[src/rtl/mem_ctrl_pkg.sv]
// Shared types and helpers for the multi-channel memory arbiter/controller.
package mem_ctrl_pkg;

    typedef enum logic [1:0] {
        IDLE    = 2'd0,
        ISSUE   = 2'd1,
        RD_WAIT = 2'd2,
        RESP    = 2'd3
    } state_e;

    localparam int RESP_ERR_DATA = 0;

    // Channel index width; a single channel still needs one bit to hold index 0.
    function automatic int ch_w(input int n);
        return (n <= 1) ? 1 : $clog2(n);
    endfunction

endpackage

[src/rtl/rr_arbiter.sv]
// Round-robin arbiter: searches upward from the pointer with wrap, and moves
// the pointer past the winner only when the grant is actually accepted.
module rr_arbiter
    import mem_ctrl_pkg::*;
#(
    parameter int NUM_CH = 3,
    parameter int CH_W   = ch_w(NUM_CH)
) (
    input  logic              clk,
    input  logic              reset,
    input  logic [NUM_CH-1:0] req,
    input  logic              accept,
    output logic [NUM_CH-1:0] grant,
    output logic [CH_W-1:0]   grant_idx
);

    logic [CH_W-1:0] ptr;
    logic [CH_W-1:0] idx;
    logic            found;

    always_comb begin
        grant     = '0;
        grant_idx = '0;
        found     = 1'b0;
        idx       = ptr;
        for (int i = 0; i < NUM_CH; i++) begin
            if (!found && req[idx]) begin
                found      = 1'b1;
                grant[idx] = 1'b1;
                grant_idx  = idx;
            end
            idx = (idx == CH_W'(NUM_CH - 1)) ? '0 : idx + CH_W'(1);
        end
    end

    always_ff @(posedge clk) begin
        if (reset) begin
            ptr <= '0;
        end else if (accept) begin
            ptr <= (grant_idx == CH_W'(NUM_CH - 1)) ? '0 : grant_idx + CH_W'(1);
        end
    end

endmodule

[src/rtl/mem_arb_ctrl.sv]
// Multi-channel memory controller: round-robin accept, one single-beat DDR
// transaction at a time, per-channel one-hot response with read timeout.
module mem_arb_ctrl
    import mem_ctrl_pkg::*;
#(
    parameter int ADDR_WIDTH = 10,
    parameter int DATA_WIDTH = 32,
    parameter int NUM_CH     = 3,
    parameter int RD_TIMEOUT = 16
) (
    input  logic                           clk,
    input  logic                           reset,
    // Handshake: a request transfers on the rising edge where req_valid[i] and
    // req_ready[i] are both high; masters hold we/addr/wdata stable until then.
    input  logic [NUM_CH-1:0]              req_valid,
    output logic [NUM_CH-1:0]              req_ready,
    input  logic [NUM_CH-1:0]              req_we,
    input  logic [NUM_CH*ADDR_WIDTH-1:0]   req_addr,
    input  logic [NUM_CH*DATA_WIDTH-1:0]   req_wdata,
    output logic [NUM_CH-1:0]              rsp_valid,
    output logic                           rsp_err,
    output logic [DATA_WIDTH-1:0]          rsp_data,
    output logic                           ddr_wr_req,
    output logic                           ddr_rd_req,
    output logic [ADDR_WIDTH-1:0]          ddr_addr,
    output logic [DATA_WIDTH-1:0]          ddr_wr_data,
    input  logic [DATA_WIDTH-1:0]          ddr_rd_data,
    input  logic                           ddr_rd_valid
);

    localparam int CH_W  = ch_w(NUM_CH);
    localparam int CNT_W = $clog2(RD_TIMEOUT);

    state_e                state, state_nxt;
    logic [NUM_CH-1:0]     grant;
    logic [CH_W-1:0]       grant_idx;
    logic                  accept;
    logic                  timeout;

    logic                  sel_we;
    logic [ADDR_WIDTH-1:0] sel_addr;
    logic [DATA_WIDTH-1:0] sel_wdata;

    logic [CH_W-1:0]       ch_q;
    logic                  we_q;
    logic [ADDR_WIDTH-1:0] addr_q;
    logic [DATA_WIDTH-1:0] wdata_q;
    logic [CNT_W-1:0]      cnt_q;
    logic                  err_q;
    logic [DATA_WIDTH-1:0] rdata_q;

    rr_arbiter #(
        .NUM_CH (NUM_CH),
        .CH_W   (CH_W)
    ) u_arb (
        .clk       (clk),
        .reset     (reset),
        .req       (req_valid),
        .accept    (accept),
        .grant     (grant),
        .grant_idx (grant_idx)
    );

    // Ready is withheld during reset so nothing can transfer on a reset edge.
    assign req_ready = (state == IDLE && !reset) ? grant : '0;
    assign accept    = (state == IDLE) && !reset && (|grant);
    assign timeout   = (cnt_q == CNT_W'(RD_TIMEOUT - 1));

    always_comb begin
        sel_we    = 1'b0;
        sel_addr  = '0;
        sel_wdata = '0;
        for (int i = 0; i < NUM_CH; i++) begin
            if (grant[i]) begin
                sel_we    = req_we[i];
                sel_addr  = req_addr[i*ADDR_WIDTH +: ADDR_WIDTH];
                sel_wdata = req_wdata[i*DATA_WIDTH +: DATA_WIDTH];
            end
        end
    end

    always_comb begin
        state_nxt = state;
        case (state)
            IDLE:    if (accept) state_nxt = ISSUE;
            ISSUE:   state_nxt = we_q ? RESP : RD_WAIT;
            RD_WAIT: if (ddr_rd_valid || timeout) state_nxt = RESP;
            RESP:    state_nxt = IDLE;
            default: state_nxt = IDLE;
        endcase
    end

    always_ff @(posedge clk) begin
        if (reset) begin
            state   <= IDLE;
            ch_q    <= '0;
            we_q    <= 1'b0;
            addr_q  <= '0;
            wdata_q <= '0;
            cnt_q   <= '0;
            err_q   <= 1'b0;
            rdata_q <= '0;
        end else begin
            state <= state_nxt;
            case (state)
                IDLE: begin
                    if (accept) begin
                        ch_q    <= grant_idx;
                        we_q    <= sel_we;
                        addr_q  <= sel_addr;
                        wdata_q <= sel_wdata;
                        err_q   <= 1'b0;
                        rdata_q <= '0;
                    end
                end
                ISSUE: cnt_q <= '0;
                RD_WAIT: begin
                    // Data on the terminal-count cycle still counts as a good read.
                    if (ddr_rd_valid) begin
                        rdata_q <= ddr_rd_data;
                        err_q   <= 1'b0;
                    end else if (timeout) begin
                        rdata_q <= DATA_WIDTH'(RESP_ERR_DATA);
                        err_q   <= 1'b1;
                    end else begin
                        cnt_q <= cnt_q + CNT_W'(1);
                    end
                end
                default: ;
            endcase
        end
    end

    assign ddr_wr_req  = (state == ISSUE) && we_q;
    assign ddr_rd_req  = (state == ISSUE) && !we_q;
    assign ddr_addr    = (state == ISSUE) ? addr_q : '0;
    assign ddr_wr_data = (state == ISSUE) ? wdata_q : '0;

    assign rsp_valid = (state == RESP) ? (NUM_CH'(1) << ch_q) : '0;
    assign rsp_err   = (state == RESP) && err_q;
    assign rsp_data  = (state == RESP) ? rdata_q : '0;

endmodule

[config.mk]
export PLATFORM = ihp-sg13g2
export DESIGN_NAME = mem_arb_ctrl
export DESIGN_NICKNAME = d
export VERILOG_FILES = /design/src/rtl/mem_ctrl_pkg.sv /design/src/rtl/rr_arbiter.sv /design/src/rtl/mem_arb_ctrl.sv
export SDC_FILE = /design/constraint.sdc
export NUM_CORES = 1
export LEC_CHECK = 0
export BUFFER_PORTS_ARGS = -buffer_cell sg13g2_buf_2
export CAP_MARGIN = 40
export CORE_ASPECT_RATIO = 1.25
export CORE_UTILIZATION = 50
export DETAILED_ROUTE_END_ITERATION = 16
export GPL_TIMING_DRIVEN = 1
export PLACE_DENSITY = 0.8
export SYNTH_ARGS = -nofsm -noshare
export SYNTH_HDL_FRONTEND = slang
export SYNTH_SLANG_ARGS = --single-unit
[constraint.sdc]
create_clock -name clk -period 1.5 [get_ports clk]
set_input_delay 0.15 -clock clk [delete_from_list [all_inputs] [get_ports clk]]
set_output_delay 0.15 -clock clk [all_outputs]
set_load 0.05 [all_outputs]
[ihp-sg13g2_excerpts/config.mk]
# Excerpt of ihp-sg13g2/config.mk
# A value set with ?= is a default, which the design's own settings replace.
export DONT_USE_CELLS += \
sg13g2_lgcp_1 \
sg13g2_sighold \
sg13g2_slgcp_1 \
sg13g2_dfrbp_2
export MIN_ROUTING_LAYER    ?= Metal2
export MAX_ROUTING_LAYER    ?= Metal5
[ihp-sg13g2_excerpts/tech.lef]
# Excerpt of ihp-sg13g2/lef/sg13g2_tech.lef
LAYER Metal1
  TYPE ROUTING ;
  DIRECTION HORIZONTAL ;
  PITCH 0.42 ;
  WIDTH 0.16 ;
END Metal1
LAYER Metal2
  TYPE ROUTING ;
  DIRECTION VERTICAL ;
  PITCH 0.48 ;
  WIDTH 0.20 ;
END Metal2
LAYER Metal3
  TYPE ROUTING ;
  DIRECTION HORIZONTAL ;
  PITCH 0.42 ;
  WIDTH 0.20 ;
END Metal3
LAYER Metal4
  TYPE ROUTING ;
  DIRECTION VERTICAL ;
  PITCH 0.48 ;
  WIDTH 0.20 ;
END Metal4
LAYER Metal5
  TYPE ROUTING ;
  DIRECTION HORIZONTAL ;
  PITCH 0.42 ;
  WIDTH 0.20 ;
END Metal5
# Excerpt of ihp-sg13g2/lef/sg13g2_stdcell.lef
SITE CoreSite
  CLASS CORE ;
  SIZE 0.48 BY 3.78 ;
END CoreSite
[ihp-sg13g2_excerpts/setRC.tcl]
# Excerpt of ihp-sg13g2/setRC.tcl
# kohm/um and pF/um, for estimates until the routed wires are extracted.
set_layer_rc -layer Metal2 -resistance 2.53519E-03 -capacitance 1.69121E-04
set_layer_rc -layer Metal3 -resistance 1.54329E-03 -capacitance 1.82832E-04
set_layer_rc -layer Metal4 -resistance 6.31424E-04 -capacitance 1.66454E-04
set_layer_rc -layer Metal5 -resistance 6.84051E-04 -capacitance 8.57431E-05
set_wire_rc -signal -resistance 2.07259E-03 -capacitance 1.73072E-04
set_wire_rc -clock -resistance 2.48603E-03 -capacitance 1.44812E-04
[ihp-sg13g2_excerpts/cells.lib]
/* An excerpt, not the whole library; the values are those that the flow read. Cells: for some kinds
   of gate, the type with the most instances after synthesis of run 1. It also covers part of the
   worst setup path after synthesis of run 1. Some of that path's arcs have their delay table, in
   full. Where several tables fit an arc's edges, the slowest sets its delay; tables that set no
   delay on this path are left out. Further tables are examples, with their first few index points
   only. Other cells, attributes and tables are omitted. */
/* ihp-sg13g2/lib/sg13g2_stdcell_typ_1p20V_25C.lib */
library (sg13g2_stdcell_typ_1p20V_25C) {
  delay_model : table_lookup;
  capacitive_load_unit (1,pf);
  leakage_power_unit : "1pW";
  time_unit : "1ns";
  voltage_unit : "1V";
  input_threshold_pct_fall : 50;
  input_threshold_pct_rise : 50;
  nom_temperature : 25;
  nom_voltage : 1.2;
  output_threshold_pct_fall : 50;
  output_threshold_pct_rise : 50;
  slew_lower_threshold_pct_fall : 20;
  slew_lower_threshold_pct_rise : 20;
  slew_upper_threshold_pct_fall : 80;
  slew_upper_threshold_pct_rise : 80;
  operating_conditions (sg13g2_stdcell_typ_1p20V_25C) {
    process : 1;
    temperature : 25;
    voltage : 1.2;
  }
  lu_table_template (TIMING_DELAY_7x7ds1) {
    variable_1 : input_net_transition;
    variable_2 : total_output_net_capacitance;
  }
  power_lut_template (passive_POWER_7x1ds1) {
    variable_1 : input_transition_time;
  }
  cell (sg13g2_a221oi_1) {
    area : 14.5152;
    cell_leakage_power : 157.856;
    pin (Y) {
      direction : "output";
      function : "!((A1*A2)+(B1*B2)+C1)";
      timing () {
        related_pin : "B1";
        timing_sense : negative_unate;
        timing_type : combinational;
        when : "(A1 * !A2 * B2 * !C1)";
        cell_rise (TIMING_DELAY_7x7ds1) {
          index_1 ("0.0186, 0.0966, 0.174, 0.3294, 0.6408, 1.263, 2.5074");
          index_2 ("0.001, 0.0234, 0.039, 0.0648, 0.108, 0.18, 0.3");
          values ( \
            "0.0954356, 0.296232, 0.433787, 0.660945, 1.04095, 1.67418, 2.72955", \
            "0.122105, 0.32595, 0.464102, 0.691878, 1.0722, 1.70558, 2.76193", \
            "0.141586, 0.351917, 0.490416, 0.718543, 1.0994, 1.73289, 2.78956", \
            "0.169938, 0.40228, 0.54362, 0.772564, 1.15366, 1.78748, 2.84372", \
            "0.207464, 0.48954, 0.64349, 0.881386, 1.26593, 1.90095, 2.95675", \
            "0.254606, 0.618826, 0.801697, 1.06937, 1.4767, 2.12261, 3.17955", \
            "0.323366, 0.80188, 1.03714, 1.36095, 1.83484, 2.5348, 3.6255" \
          );
        }
      }
    }
    pin (A1) {
      direction : "input";
      capacitance : 0.00296655;
      rise_capacitance : 0.00294125;
      fall_capacitance : 0.00299185;
    }
    pin (A2) {
      direction : "input";
      capacitance : 0.00300247;
      rise_capacitance : 0.00305076;
      fall_capacitance : 0.00295419;
    }
    pin (B1) {
      direction : "input";
      capacitance : 0.00292453;
      rise_capacitance : 0.00291621;
      fall_capacitance : 0.00293285;
    }
    pin (B2) {
      direction : "input";
      capacitance : 0.00302059;
      rise_capacitance : 0.00308525;
      fall_capacitance : 0.00295594;
    }
    pin (C1) {
      direction : "input";
      capacitance : 0.0028559;
      rise_capacitance : 0.00293337;
      fall_capacitance : 0.00277843;
    }
  }
  cell (sg13g2_and3_1) {
    area : 12.7008;
    cell_leakage_power : 146.662;
    pin (X) {
      direction : "output";
      function : "(A*B*C)";
    }
    pin (A) {
      direction : "input";
      capacitance : 0.00253572;
      rise_capacitance : 0.0025286;
      fall_capacitance : 0.00254283;
    }
    pin (B) {
      direction : "input";
      capacitance : 0.00251441;
      rise_capacitance : 0.00255653;
      fall_capacitance : 0.00247229;
    }
    pin (C) {
      direction : "input";
      capacitance : 0.00252248;
      rise_capacitance : 0.00257661;
      fall_capacitance : 0.00246835;
    }
  }
  cell (sg13g2_buf_8) {
    area : 23.5872;
    pin (X) {
      direction : "output";
      function : "A";
      timing () {
        related_pin : "A";
        timing_sense : positive_unate;
        timing_type : combinational;
        cell_rise (TIMING_DELAY_7x7ds1) {
          index_1 ("0.0186, 0.0966, 0.174, 0.3294, 0.6408, 1.263, 2.5074");
          index_2 ("0.001, 0.1872, 0.312, 0.5184, 0.864, 1.44, 2.4");
          values ( \
            "0.0558704, 0.128711, 0.172578, 0.244419, 0.365035, 0.565099, 0.898737", \
            "0.0936785, 0.167695, 0.211413, 0.283443, 0.403843, 0.604508, 0.938082", \
            "0.118276, 0.194256, 0.23788, 0.309986, 0.430223, 0.630608, 0.964049", \
            "0.153844, 0.234287, 0.277558, 0.348997, 0.468887, 0.668695, 1.00243", \
            "0.202884, 0.292883, 0.335451, 0.406911, 0.526009, 0.725633, 1.05896", \
            "0.269509, 0.377137, 0.419155, 0.489546, 0.608051, 0.806617, 1.13888", \
            "0.359444, 0.487487, 0.536873, 0.606497, 0.725066, 0.923544, 1.25452" \
          );
        }
      }
    }
    pin (A) {
      direction : "input";
      capacitance : 0.00856578;
      rise_capacitance : 0.00870885;
      fall_capacitance : 0.00842272;
    }
  }
  cell (sg13g2_dfrbpq_1) {
    area : 48.9888;
    cell_leakage_power : 510.516;
    pin (Q) {
      direction : "output";
      function : "IQ";
    }
    pin (CLK) {
      direction : "input";
      capacitance : 0.00276968;
      rise_capacitance : 0.00296935;
      fall_capacitance : 0.00253673;
      internal_power () {
        rise_power (passive_POWER_7x1ds1) {
          index_1 ("0.0186, 0.0966, 0.174");
          values ( \
            "0.0110468, 0.0106605, 0.0106869" \
          );
        }
      }
    }
    pin (D) {
      direction : "input";
      capacitance : 0.00141962;
      rise_capacitance : 0.00140953;
      fall_capacitance : 0.00142972;
    }
    pin (RESET_B) {
      direction : "input";
      capacitance : 0.00508666;
      rise_capacitance : 0.00509659;
      fall_capacitance : 0.00507838;
    }
    ff (IQ,IQN) {
      clear : "RESET_B'";
      clocked_on : "CLK";
      next_state : "D";
    }
  }
  cell (sg13g2_inv_1) {
    area : 5.4432;
    cell_leakage_power : 63.0032;
    pin (Y) {
      direction : "output";
      function : "!(A)";
    }
    pin (A) {
      direction : "input";
      capacitance : 0.00286745;
      rise_capacitance : 0.0029192;
      fall_capacitance : 0.00281571;
    }
  }
  cell (sg13g2_nor2_1) {
    area : 7.2576;
    cell_leakage_power : 82.9235;
    pin (Y) {
      direction : "output";
      function : "!(A+B)";
    }
    pin (A) {
      direction : "input";
      capacitance : 0.00304068;
      rise_capacitance : 0.00301218;
      fall_capacitance : 0.00306918;
    }
    pin (B) {
      direction : "input";
      capacitance : 0.00291906;
      rise_capacitance : 0.00299277;
      fall_capacitance : 0.00284534;
    }
  }
}
== After elaboration in Yosys (flattened, before gate mapping) ==
Index checks and enable logic that the tools add are counted.
Widths: inputs -> output; s select.

* Bits in writable memories: 0
* Memory bits (read-only): 0
* Input port bits: 167
* Latch bits: 0
* Memories kept: 0
* Bits in registers: 86

* Add/subtract/negate cells: 4
* Shifts and indexed selects: 1
* $lt $le $gt $ge: 6
* Bitwise gates (word level): 2
* Div/mod/pow operators: 0
* Reductions and logical operators: 23
* Equality and inequality tests: 12
* $mul: 0
* Multiplexer cells: 52

{| class="wikitable"
|+ Operators by type and width
! cell !! count
|-
| $mux 32 || 8
|-
| $pmux 32 s2 || 1
|-
| $mux 10 || 4
|-
| $mux 2 || 8
|-
| $mux 1 || 15
|-
| $mux 3 || 5
|-
| $eq 2x2->1 const B || 5
|-
| $logic_and 1x1->1 || 10
|-
| $lt 2x3->1 const B || 3
|-
| $mux 4 || 2
|-
| $ne 2x2->1 const B || 4
|-
| $pmux 2 s4 || 1
|-
| $pmux 4 s2 || 1
|-
| $add 2x1->2 const B || 3
|-
| $bmux 1 s2 || 3
|-
| $demux 1 s2 || 3
|-
| $ge 2x1->1 const B || 3
|-
| $or 3x3->3 || 2
|-
| $reduce_and 3->1 || 2
|-
| $add 4x1->4 const B || 1
|-
| $eq 4x4->1 const B || 1
|-
| $logic_not 1->1 || 4
|-
| $reduce_and 2->1 || 2
|-
| $reduce_bool 2->1 || 2
|-
| 7 further kinds || 7
|}

== Longest topological paths before layout ==
Gate-level depths: netlist of run 1.

* Word-level depth: 14
* Depth in mapped cells: 9
* Gate-level depth less buffers: 4

== Modules after synthesis ==
From an unflattened synthesis of run 1, not the netlist that was laid out.

* Cells, all modules: 615
* Area total of the unflattened synthesis: 10015.5 sq um

{| class="wikitable"
|+ By module, submodules not included
! module !! cells each !! area each (sq um) !! times used
|-
| mem_arb_ctrl || 585 || 9645.4 || 1
|-
| rr_arbiter || 30 || 370.1 || 1
|}

== Worst setup path after synthesis of run 1 ==
Ideal clock, no wire load.

* Path type: register to output
* From: register, netlist name ch_q[0]
* To: output req_ready[1]
* Buffers on the path: 3
* Slack: 0.355 ns
* Data arrival time: 0.995 ns
* Cell stages (with the launch flop): 8
* Required time: 1.350 ns
* Cells stage by stage: dfrbpq_1 -> buf_16 -> a21o_1 -> a221oi_1 -> buf_8 -> buf_8 -> nand2b_1 -> inv_1

{| class="wikitable"
|+ RTL lines
! what !! RTL line !! source
|-
| to (decl) || mem_arb_ctrl.sv:16 || <nowiki>output logic [NUM_CH-1:0] req_ready,</nowiki>
|}

== Cells and area after synthesis of run 1, for the excerpt's cell types ==
{| class="wikitable"
|+ Instances and area
! cell type !! count !! total area (sq um)
|-
| a221oi_1 || 89 || 1291.9
|-
| dfrbpq_1 || 85 || 4164.0
|-
| inv_1 || 53 || 288.5
|-
| nor2_1 || 51 || 370.1
|-
| and3_1 || 45 || 571.5
|-
| buf_8 || 9 || 212.3
|-
| other types (22) || 299 || 3030.2
|-
| total || 631 || 9928.6
|}

== Slew, load and delay along the worst setup path after synthesis of run 1 ==
Ideal clock, no wire load.

* Path type: register to output
* Launch clock arrival: 0.0000 ns

{| class="wikitable"
|+ Arc by arc
! cell type !! arc !! edge in and out !! slew at the input (ns) !! fanout !! load (pF) !! cell delay (ns) !! output arrival (ns)
|-
| dfrbpq_1 || CLK->Q || rise->fall || 0.0000 || 1 || 0.0168 || 0.1839 || 0.1839
|-
| buf_16 || A->X || fall->fall || 0.0597 || 9 || 0.0280 || 0.0875 || 0.2714
|-
| a21o_1 || A1->X || fall->fall || 0.0226 || 1 || 0.0029 || 0.0991 || 0.3704
|-
| a221oi_1 || B1->Y || fall->rise || 0.0272 || 1 || 0.0087 || 0.1676 || 0.5380
|-
| buf_8 || A->X || rise->rise || 0.1774 || 8 || 0.0474 || 0.1380 || 0.6760
|-
| buf_8 || A->X || rise->rise || 0.0434 || 10 || 0.0315 || 0.0799 || 0.7559
|-
| nand2b_1 || B->Y || rise->fall || 0.0302 || 2 || 0.0059 || 0.0622 || 0.8182
|-
| inv_1 || A->Y || fall->rise || 0.0505 || 1 || 0.0500 || 0.1767 || 0.9948
|}

* Data arrival time: 0.9948 ns
* Required time: 1.3500 ns
* Slack: 0.3552 ns

==> summary.md, run 1 <==
| Metric | Value |
|---|---|
| Status | `finished with violations` |
| Failing checks | `max-fanout violations` |
| Die W | `161 um` |
| Final count of negative-setup-slack endpoints | `0` |
| Final min period | `1.42 ns` |
| Die height | `~190 um` |
| Yosys top cell area share | `41.9%` |
| CP endpoint kind | `register` |
| Final std cells w/o fill | `about 1000` |
| Syn. warnings | `1` |
| Ranking of synthesized cells by area | `dfrbpq_1 42%, a221oi_1 13%, and3_1 5.8%, a22oi_1 4.7%, nor2_1 3.7%` |
| Syn Inst Count | `approximately 630` |
| Wire length on Metal2 | `13800 um` |
| CP Class | `register to register` |
| GR Overflow Total | `0` |
| Placed Instance Area | `roughly 13000 um2` |
| First-pass detailed-route iteration total | `4` |
| Number of fill cells | `989` |
| Worst endpoint required time | `1.64 ns` |
| Final Hold Fails | `0` |
| TAP cells | `0` |
| Total GRT Usage | `between 10 and 15%` |
| Slew margin rel. | `86.4%` |
| Final core utilization | `70.0%` |
| HP Class | `input port to register` |
| Register area share after synthesis | `41.9%` |
| Mapped Area | `~9900 um2` |
| Max incr delay on CP | `between 0.2 and 0.25 ns` |
| Routability-driven placement congestion ratio | `0.561` |
| Max cap viols | `0` |
| Core area | `approximately 20000 um2` |
| Max Freq | `0.706 GHz` |
| Data arrival, critical path | `1.55 ns` |
| Root Driver | `buf_8` |
| Fin area | `~14000 um2` |
| P_leak | `between 400 and 500 nW` |
| Antenna cells | `0` |
| Total power | `between 0.006 and 0.007 W` |
| Slowest cell on crit path | `dfrbpq_1` |
| Fraction of layout cells with a size suffix above 1 | `between 20% and 30%` |
| Vias per cell | `5.63` |
| Crit path max fanout | `7` |
| Metal4 Routed Length | `1230 um` |
| CTS tree | `built` |
| Distinct cell type count after synthesis | `28` |
| Clock buffer depth | `2` |
| Buf/Inv on CP | `5` |
| Most common cell in the netlist | `a221oi_1` |
| Metal3 wire length | `approximately 12000 um` |
| Row cnt | `about 40` |
| Yosys top cell by area | `dfrbpq_1` |
| DR WL/cell | `25.6 um` |
| Startpoint Class | `register` |
| Initial antenna violation count | `0` |
| Fin nets | `1202` |
| Final max-slew violation count | `0` |
| Clk Latency, worst-skew pair | `0.30 ns` |
| CP cell instances | `buf_1, a221oi_1, buf_4, buf_2, buf_1, buf_1, a22oi_1, a221oi_1` |
| Maximum vdd drop | `15200 uV` |
| Die area | `31000 um2` |
| Inserted Clock Buffers | `17` |
| Total Neg Setup Slack | `0 ns` |
| Syn avg cell area | `15.7 um2` |
| Vias in the first global route | `6010` |
| Detailed Route Iter0 Violations | `542` |
| Top FF cell, synth | `dfrbpq_1` |
| CTS H-tree depth | `4` |
| Port Buffers | `between 200 and 250` |
| Global-route wire length before repair | `about 40000 um` |
| Final HPWL DP | `21800 um` |
| Largest net degree at the start of global routing | `17` |
| Flops & latches, synth | `85` |
| Area growth, synth to finish | `37.4%` |
| Worst-margin pin slew | `0.341 ns` |
| Initial Utilization | `50.9%` |
| PwrDens | `507 nW/um2` |
| WL final | `26800 um` |
| Clock Sink Count | `85` |
| Dpl cells | `~1000` |
| Top delay family on crit path | `buffers and inverters` |
| Clock skew | `approximately 0.005 ns` |
| Top layer in use | `Metal4` |
| DRT antenna net count | `0` |
| Final Cycle Share | `between 90% and 100%` |
| Clk slew on worst S/H paths | `0.03 ns` |
| Cell mode on critical path | `buf_1` |
| DRC violations left | `0` |
| Max-fanout violation count | `1` |
| Synth top cells by count | `89 x a221oi_1, 85 x dfrbpq_1, 53 x inv_1` |
| IO Count | `250` |
| Vias | `5877` |
power breakdown:
| group | internal (W) | switching [W] |
|---|---|---|
| Sequential | 0.00332 | 0.0000453 |
| Combinational | 0.000467 | 0.000725 |
| Clock | 0.00162 | 0.000741 |
| Total | 0.00540 | 0.00151 |
cell usage in the layout (no fill, tap or decap):
cell type      synthesis  layout
nand2b_2               1       2
buf_16                 8      16
nand2_1               36      36
and3_1                45      45
buf_4                  8       6
buf_8                  9       3
dfrbpq_2               0       2
nor3_1                 5       5
nand3b_1               1       1
dlygate4sd3_1          0       9
or2_1                  4       4
or3_1                  1       1
a21oi_1               15      15
nor4_1                 4       4
and2_2                 0       1
buf_1                 33      95
nand3_1                1       1
buf_2                 18     265
nor3_2                 1       1
a21o_1                 1       1
a221oi_1              89      89
a22oi_1               43      43
nor2_1                51      51
nand2_2                2       2
tiehi                  1      85
nor2b_1                4       4
inv_1                 53      64
nand2b_1              37      36
o21ai_1               39      39
dfrbpq_1              85      83
and2_1                36      35
cell families (layout without fill, tap and decap cells):
| group | after synthesis | in the layout | share of synthesized area, % |
|---|---|---|---|
| AO/OA/AOI/OAI | 187 | 187 | 22.8 |
| flip-flops | 85 | 85 | 41.9 |
| AND/OR/NAND/NOR | 229 | 229 | 21.3 |
| other | 1 | 85 | 0.0731 |
| buffers and inverters | 129 | 458 | 13.9 |
sequential cells by signal, summed over array words and instances, names as in the netlist:
name	count
err_q	1
wdata_q	32
ch_q	2
rdata_q	32
state	2
u_arb.ptr	1
cnt_q	4
we_q	1
addr_q	10
area by class of cell:
cell class / count / area, um2 / area share (%)
multi-input combinational: 416 / 4380 / 32.1
sequential: 85 / 4170 / 30.6
timing repair buffer: 377 / 3370 / 24.7
clock buffer: 17 / 749 / 5.49
tie: 85 / 617 / 4.52
inverter: 53 / 288 / 2.11
clock inverter: 11 / 59.9 / 0.439
per-layer routing:
metal   track usage (%)  vias up
Metal3             17.6      192
Metal2             29.9     2618
Metal1                -     3067
Metal4            0.162        0
Metal5                0        -
worst register-to-register path, stage delays in order, from the launching register on:
cell	delay [ns]
dfrbpq_1	0.23
buf_1	0.12
a221oi_1	0.17
buf_4	0.14
buf_2	0.09
buf_1	0.10
buf_1	0.14
a22oi_1	0.10
a221oi_1	0.17
stage by stage:
| step | setup WS (ns) | hold slack [ns] |
|---|---|---|
| global route | -0.0276 | 0.00265 |
| finish | 0.0831 | 0.0181 |
| floorplan | 0.355 | 0.246 |
| global placement | 0.153 | 0.287 |
| CTS | 0.00292 | 0.000322 |
| detailed placement | 0.126 | 0.291 |
worst paths after layout:
path / cells past startpoint / end / slack, ns / from
max: 8 / wdata_q[9] / 0.08 / ch_q[0]
min: 3 / rdata_q[10] / 0.02 / ddr_rd_data[10]
max reg2reg: 8 / wdata_q[9] / 0.08 / ch_q[0]
min reg2reg: 2 / rdata_q[19] / 0.30 / rdata_q[19]
timing repair:
item | CTS | global route
pin swaps | 0 | 2
hold endpoints to repair | 9 | 0
setup buffers | 0 | 5
setup endpoints to repair | 26 | 60
hold buffers | 9 | 0
gates resized for setup | 2 | 9
(Power assumes the default switching activity.)
==> run 2, diff against run 1 <==
ABC_AREA = 1   (was not set)
CORE_UTILIZATION = 49   (was 50)
==> summary.md, run 2 <==
| Metric | Value |
|---|---|
| Inserted Clock Buffers | `17 (unchanged)` |
| Fin worst setup slack | `-0.0913 ns (was 0.0831 ns)` |
| RSZ-0062 raised after global routing | `yes` |
| Clk slew on worst S/H paths | `0.03 ns (about the same)` |
| Clock skew | `0.0109 ns (was 0.00494 ns)` |
| TAP cells | `0 (unchanged)` |
| Initial Utilization | `50.9% (about the same)` |
| Die height | `187 um (was 193 um)` |
| Max-fanout violation count | `1 (unchanged)` |
| Top delay family on crit path | `buffers and inverters (unchanged)` |
| Register area share after synthesis | `45.7% (was 41.9%)` |
| Vias per cell | `5.41 (was 5.63)` |
| Distinct cell type count after synthesis | `26 (was 28)` |
| Syn. warnings | `1 (unchanged)` |
| Max incr delay on CP | `0.23 ns (about the same)` |
| Flops & latches, synth | `85 (unchanged)` |
| Dpl cells | `945 (was 1002)` |
| Critical path startpoint | `ch_q[0] (unchanged)` |
| Final HPWL DP | `20600 um (was 21800 um)` |
| Worst-margin pin slew | `0.249 ns (was 0.341 ns)` |
| Worst endpoint required time | `1.67 ns (was 1.64 ns)` |
| Yosys top cell by area | `dfrbpq_1 (unchanged)` |
| IO Count | `250 (unchanged)` |
| NetSw | `0.00332 W (was 0.00151 W)` |
| Fin nets | `1147 (was 1202)` |
| Syn Inst Count | `571 (was 631)` |
| CP cell instances | `buf_2, nand2_2, nand3_1, nand3_1, nand2_1, nor2_2, buf_2, inv_2, buf_8, buf_1, a221oi_1, a21oi_1 (was buf_1, a221oi_1, buf_4, buf_2, buf_1, buf_1, a22oi_1, a221oi_1)` |
| GR Overflow Total | `0 (unchanged)` |
| Maximum vdd drop | `12100 uV (was 15200 uV)` |
| CP endpoint kind | `register (unchanged)` |
| Clock buffer depth | `2 (unchanged)` |
| Port Buffers | `249 (unchanged)` |
| CTS H-tree depth | `4 (unchanged)` |
| CP Class | `register to register (unchanged)` |
| Die W | `157 um (was 161 um)` |
| Failing checks | `max-fanout violations, negative setup slack (was max-fanout violations)` |
| Area growth, synth to finish | `52.1% (was 37.4%)` |
| WL final | `25800 um (was 26800 um)` |
| Syn avg cell area | `15.9 um2 (was 15.7 um2)` |
| Final Hold Fails | `0 (unchanged)` |
| Metal4 Routed Length | `864 um (was 1230 um)` |
| Initial antenna violation count | `0 (unchanged)` |
| Crit path max fanout | `7 (unchanged)` |
| Slew margin rel. | `90.1% (was 86.4%)` |
| First-pass detailed-route iteration total | `4 (unchanged)` |
| Ranking of synthesized cells by area | `dfrbpq_1 46%, nor2b_1 12%, a221oi_1 7.2%, a21oi_1 5.4%, a21oi_2 4.8% (was dfrbpq_1 42%, a221oi_1 13%, and3_1 5.8%, a22oi_1 4.7%, nor2_1 3.7%)` |
| Internal Power | `0.00800 W (was 0.00540 W)` |
| Largest net degree at the start of global routing | `17 (unchanged)` |
| Clk Latency, worst-skew pair | `0.30 ns (about the same)` |
| CTS tree | `built (unchanged)` |
| Clock Sink Count | `85 (unchanged)` |
| Detailed Route Iter0 Violations | `346 (was 542)` |
| Number of fill cells | `734 (was 989)` |
| Final min period | `1.59 ns (was 1.42 ns)` |
| Startpoint Class | `register (unchanged)` |
| Metal3 wire length | `10600 um (was 11700 um)` |
| Vias in the first global route | `5527 (was 6010)` |
| P_leak | `382 nW (was 450 nW)` |
| Most common cell after layout, fill and taps aside | `buf_2 (unchanged)` |
| DR WL/cell | `26.1 um (was 25.6 um)` |
| Synth top cells by count | `120 x nor2b_1, 85 x dfrbpq_1, 54 x a21oi_1 (was 89 x a221oi_1, 85 x dfrbpq_1, 53 x inv_1)` |
| Final core utilization | `77.4% (was 70.0%)` |
| Top layer in use | `Metal4 (unchanged)` |
| Biggest regs | `rdata_q (32), wdata_q (32), addr_q (10) (unchanged)` |
| Row cnt | `39 (was 41)` |
| Most frequent cells in the layout | `257 x buf_2, 120 x nor2b_1, 85 x tiehi (was 265 x buf_2, 95 x buf_1, 89 x a221oi_1)` |
| Vias | `5353 (was 5877)` |
| Fraction of layout cells with a size suffix above 1 | `41.9% (was 28.5%)` |
| Worst slack, placed | `-0.178 ns (was 0.126 ns)` |
| Global-route wire length before repair | `38100 um (was 40700 um)` |
| Core area | `17900 um2 (was 19500 um2)` |
| Seq pwr share | `37.6% (was 48.7%)` |
| Total GRT Usage | `11.4% (was 11.5%)` |
| PwrDens | `817 nW/um2 (was 507 nW/um2)` |
| HP Class | `input port to register (unchanged)` |
| Status | `finished with violations (unchanged)` |
| Total Neg Setup Slack | `-2.70 ns (was 0 ns)` |
| Buf/Inv on CP | `5 (unchanged)` |
| Wire length on Metal2 | `14300 um (was 13800 um)` |
| DRT antenna net count | `0 (unchanged)` |
| Hold wc startpoint | `ddr_rd_data[6] (was ddr_rd_data[10])` |
| Slowest cell on crit path | `dfrbpq_2 (was dfrbpq_1)` |
| Mapped Area | `9100 um2 (was 9930 um2)` |
| Data arrival, critical path | `1.76 ns (was 1.55 ns)` |
| DRC violations left | `0 (unchanged)` |
| Max Freq | `0.628 GHz (was 0.706 GHz)` |
| Clock Power Share | `20.8% (was 34.1%)` |
| Routability-driven placement congestion ratio | `0.641 (was 0.561)` |
| Most common cell in the netlist | `nor2b_1 (was a221oi_1)` |
| Root Driver | `buf_8 (unchanged)` |
| Final std cells w/o fill | `989 (was 1044)` |
| Antenna cells | `0 (unchanged)` |
| Final max-slew violation count | `0 (unchanged)` |
| Final count of negative-setup-slack endpoints | `67 (was 0)` |
| Yosys top cell area share | `45.7% (was 41.9%)` |
| Fin Hold WS | `0.0408 ns (was 0.0181 ns)` |
| FF-to-FF Start | `ch_q[0] (unchanged)` |
| Combinational power share | `41.6% (was 17.2%)` |
| Net Sw Frac | `29.3% (was 21.9%)` |
| Final Cycle Share | `106% (was 94.5%)` |
| Max cap viols | `0 (unchanged)` |
| Die area | `29400 um2 (was 31000 um2)` |
| Top FF cell, synth | `dfrbpq_1 (unchanged)` |
==> run 2: changes by cell type after synthesis, sizes merged, moves of 43 or more <==
cell,change
a21oi,+69
a221oi,-44
a22oi,-43
and3,-44
nand2,+50
nor2b,+117
==> run 2: power groups by stage <==
| stage | clock (W) | combinational [W] | sequential [W] |
|---|---|---|---|
| floorplan | 0 | 0.00271 | 0.00417 |
| global placement | 0 | 0.00349 | 0.00424 |
| detailed placement | 0 | 0.00360 | 0.00427 |
| CTS | 0.00239 | 0.00403 | 0.00425 |
| global route | 0.00249 | 0.00501 | 0.00430 |
| finish | 0.00236 | 0.00471 | 0.00425 |
==> run 2: per-stage QoR <==
step,instance area [um2],total power (W)
floorplan,9710,0.00688
global placement,12200,0.00774
detailed placement,12200,0.00787
CTS,13300,0.0107
global route,13900,0.0118
finish,13900,0.0113
==> run 2: kinds of logic (layout without fill, tap and decap cells) <==
family	Yosys count	count (layout)	synth area share (%)
AOI/OAI and AO/OA	175	175	22.0
buffers and inverters	66	400	8.35
DFF	85	85	45.7
other	1	85	0.0797
and+or+nand+nor	244	244	23.9
==> run 2: worst paths after layout <==
kind	endpoint	slack, ns	depth (start not counted)
worst min register to register	rdata_q[6]	0.30	2
worst min-delay path	rdata_q[6]	0.04	3
worst max-delay path	wdata_q[22]	-0.09	12
worst max register to register	wdata_q[22]	-0.09	12
==> run 2: layer usage <==
| layer | vias to the layer above | global-route usage [%] |
|---|---|---|
| Metal5 | - | 0 |
| Metal4 | 0 | 0.297 |
| Metal3 | 156 | 17.0 |
| Metal2 | 2420 | 29.2 |
| Metal1 | 2777 | - |
==> run 2: worst min-delay path, delay by kind of cell <==
kind,cells,cell delay (ns)
buffers and inverters,1,0.06
AOI/OAI and AO/OA,1,0.05
and+or+nand+nor,1,0.04
==> run 2: cell type report <==
type	count	area [um2]	area share, %
inverter	18	138	0.996
sequential	85	4170	30.1
clock inverter	11	59.9	0.432
tie	85	617	4.45
clock buffer	17	749	5.41
multi-input combinational	419	4250	30.7
timing repair buffer	354	3870	27.9
==> run 2: what timing repair did <==
action                                  4_1_cts  5_1_grt
gates resized for setup                      50       49
pin swaps                                    15       25
hold buffers                                  0        2
endpoints found under the hold margin         0        2
setup buffers                                 8        8
endpoints found under the setup margin      104      107
==> run 3, diff against run 2 <==
CELL_PAD_IN_SITES_DETAIL_PLACEMENT = 1   (was not set)
CELL_PAD_IN_SITES_GLOBAL_PLACEMENT = 1   (was not set)
CORE_UTILIZATION = 38   (was 49)
CTS_BUF_LIST = sg13g2_buf_4   (was not set)
PLACE_DENSITY = 0.82   (was 0.8)
==> summary.md, run 3 (synthesis gave the netlist of run 2 again) <==
| Metric | Value |
|---|---|
| Status | `finished with violations (unchanged)` |
| Failing checks | `max-fanout violations, negative setup slack (unchanged)` |
| Maximum vdd drop | `8640 uV (was 12100 uV)` |
| Final Hold Fails | `0 (unchanged)` |
| Most common cell after layout, fill and taps aside | `buf_2 (unchanged)` |
| Internal Power | `0.00718 W (was 0.00800 W)` |
| Worst Hold Depth | `3 (unchanged)` |
| Net Sw Frac | `31.6% (was 29.3%)` |
| Vias per cell | `5.44 (was 5.41)` |
| Row cnt | `45 (was 39)` |
| CP Class | `register to register (unchanged)` |
| Root Driver | `buf_4 (was buf_8)` |
| CTS tree | `built (unchanged)` |
| Wire length on Metal2 | `16300 um (was 14300 um)` |
| Metal3 wire length | `12200 um (was 10600 um)` |
| Slew margin rel. | `85.7% (was 90.1%)` |
| Most frequent cells in the layout | `247 x buf_2, 90 x nor2b_1, 85 x tiehi (was 257 x buf_2, 120 x nor2b_1, 85 x tiehi)` |
| Hold wc startpoint | `ddr_rd_data[28] (was ddr_rd_data[6])` |
| Total power | `0.0105 W (was 0.0113 W)` |
| CP endpoint kind | `register (unchanged)` |
| Total GRT Usage | `9.98% (was 11.4%)` |
| DRT antenna net count | `0 (unchanged)` |
| First-pass detailed-route iteration total | `4 (unchanged)` |
| Fin nets | `1153 (was 1147)` |
| Die W | `173 um (was 157 um)` |
| Max incr delay on CP | `0.24 ns (was 0.23 ns)` |
| Startpoint Class | `register (unchanged)` |
| Final Cycle Share | `106% (about the same)` |
| CTS H-tree depth | `4 (unchanged)` |
| Clk Latency, worst-skew pair | `0.29 ns (was 0.30 ns)` |
| Routability-driven placement congestion ratio | `0.615 (was 0.641)` |
| Top delay family on crit path | `simple AND/OR/NAND/NOR gates (was buffers and inverters)` |
| Worst-margin pin slew | `0.359 ns (was 0.249 ns)` |
| Final count of negative-setup-slack endpoints | `66 (was 67)` |
| Buf/Inv on CP | `5 (unchanged)` |
| Fin worst setup slack | `-0.0937 ns (was -0.0913 ns)` |
| DRC violations left | `0 (unchanged)` |
| Die area | `36100 um2 (was 29400 um2)` |
| Data arrival, critical path | `1.75 ns (was 1.76 ns)` |
| Final max-slew violation count | `0 (unchanged)` |
| Metal4 Routed Length | `475 um (was 864 um)` |
| Final HPWL DP | `22700 um (was 20600 um)` |
| Antenna cells | `0 (unchanged)` |
| Vias in the first global route | `5831 (was 5527)` |
| Largest net degree at the start of global routing | `17 (unchanged)` |
| Fin Hold WS | `0.0480 ns (was 0.0408 ns)` |
| P_leak | `600 nW (was 382 nW)` |
| Inserted Clock Buffers | `17 (unchanged)` |
| RSZ-0062 raised after global routing | `yes (unchanged)` |
| Final min period | `1.59 ns (about the same)` |
| HP Class | `input port to register (unchanged)` |
| WP depth | `13 (was 12)` |
| Biggest regs | `rdata_q (32), wdata_q (32), addr_q (10) (unchanged)` |
| Clock buffer depth | `2 (unchanged)` |
| Critical path startpoint | `ch_q[0] (unchanged)` |
| TAP cells | `0 (unchanged)` |
| Fraction of layout cells with a size suffix above 1 | `46.0% (was 41.9%)` |
| Die height | `208 um (was 187 um)` |
| Worst slack, placed | `-0.325 ns (was -0.178 ns)` |
| GR Overflow Total | `0 (unchanged)` |
| Clk slew on worst S/H paths | `0.05 ns (was 0.03 ns)` |
| Combinational power share | `50.1% (was 41.6%)` |
| DR WL/cell | `29.1 um (was 26.1 um)` |
| Hold Path End | `rdata_q[28] (was rdata_q[6])` |
| Initial Utilization | `38.9% (was 50.9%)` |
| Global-route wire length before repair | `40800 um (was 38100 um)` |
| WL final | `29000 um (was 25800 um)` |
| Seq pwr share | `40.5% (was 37.6%)` |
| Worst r2r dst | `wdata_q[2] (was wdata_q[22])` |
| NetSw | `0.00331 W (was 0.00332 W)` |
| Clock Sink Count | `85 (unchanged)` |
| IO Count | `250 (unchanged)` |
| Worst endpoint required time | `1.66 ns (was 1.67 ns)` |
| CP cell instances | `nor2_2, nand2_2, inv_2, nor2_2, nand3_1, nand2_1, nor2_2, buf_2, inv_4, buf_8, buf_4, a221oi_1, a21oi_1 (was buf_2, nand2_2, nand3_1, nand3_1, nand2_1, nor2_2, buf_2, inv_2, buf_8, buf_1, a221oi_1, a21oi_1)` |
| Detailed Route Iter0 Violations | `293 (was 346)` |
| Clock skew | `0.00736 ns (was 0.0109 ns)` |
| FF-to-FF Start | `ch_q[0] (unchanged)` |
| PwrDens | `754 nW/um2 (was 817 nW/um2)` |
| Slowest cell on crit path | `dfrbpq_2 (unchanged)` |
| Vias | `5416 (was 5353)` |
| Max-fanout violation count | `1 (unchanged)` |
| FF-to-FF path depth | `13 (was 12)` |
| Cell mode on critical path | `nor2_2` |
| Clock Power Share | `9.4% (was 20.8%)` |
| Core area | `23400 um2 (was 17900 um2)` |
| Register-to-register setup slack | `-0.09 ns (about the same)` |
| Max Freq | `0.627 GHz (was 0.628 GHz)` |
| Port Buffers | `249 (unchanged)` |
| Initial antenna violation count | `0 (unchanged)` |
| Area growth, synth to finish | `52.8% (was 52.1%)` |
| Max cap viols | `0 (unchanged)` |
| Crit path max fanout | `7 (unchanged)` |
[run 3: layout make-up]
class	count	area, um2
Clock buffer	17	247
Clock inverter	11	59.9
Fill cell	1611	9520
Inverter	18	143
Multi-Input combinational cell	419	4370
Sequential cell	85	4170
Tie cell	85	617
Timing Repair Buffer	360	4310
[run 3: metal layers]
layer   global-route usage (%)  part of all wire, %
Metal2                    26.0                   56
Metal3                    15.3                   42
Metal4                       0                  1.6
Metal5                       0                    0
[run 3: tightest hold or removal path, stage by stage]
cell	delay, ns
buf_2	0.06
nand2_1	0.04
a21oi_2	0.05
[run 3: power by group through the flow]
stage	Combinational (W)	Sequential (W)	Clock [W]
after global routing	0.00558	0.00429	0.00111
after CTS	0.00412	0.00423	0.00101
after floorplan	0.00271	0.00417	0
final	0.00526	0.00424	0.000987
after global placement	0.00362	0.00424	0
after detailed placement	0.00376	0.00427	0
[run 3: timing repair]
action	in CTS	in global routing
hold buffers	1	0
pin swaps	15	37
setup buffers	12	8
endpoints found under the hold margin	1	0
resized for setup	42	119
setup endpoints to repair	105	120
[run 3: worst max path at each step]
stage                        end  slack, ns
finish                wdata_q[2]      -0.09
global route          wdata_q[2]      -0.18
CTS                 req_ready[0]      -0.09
detailed placement   wdata_q[11]      -0.32
global placement      rdata_q[5]      -0.02
floorplan            rdata_q[24]       0.12
[run 3: stage by stage]
| step | util (%) | setup TNS, ns | instance area, um2 | instances |
|---|---|---|---|---|
| after floorplan | - | 0 | 9710 | 655 |
| after global placement | 52.5 | -0.145 | 12300 | 946 |
| after detailed placement | 52.5 | -11.61 | 12300 | 947 |
| after CTS | 55.2 | -1.96 | 12900 | 988 |
| after global routing | 59.4 | -12.02 | 13900 | 995 |
| final | 59.4 | -2.93 | 13900 | 995 |
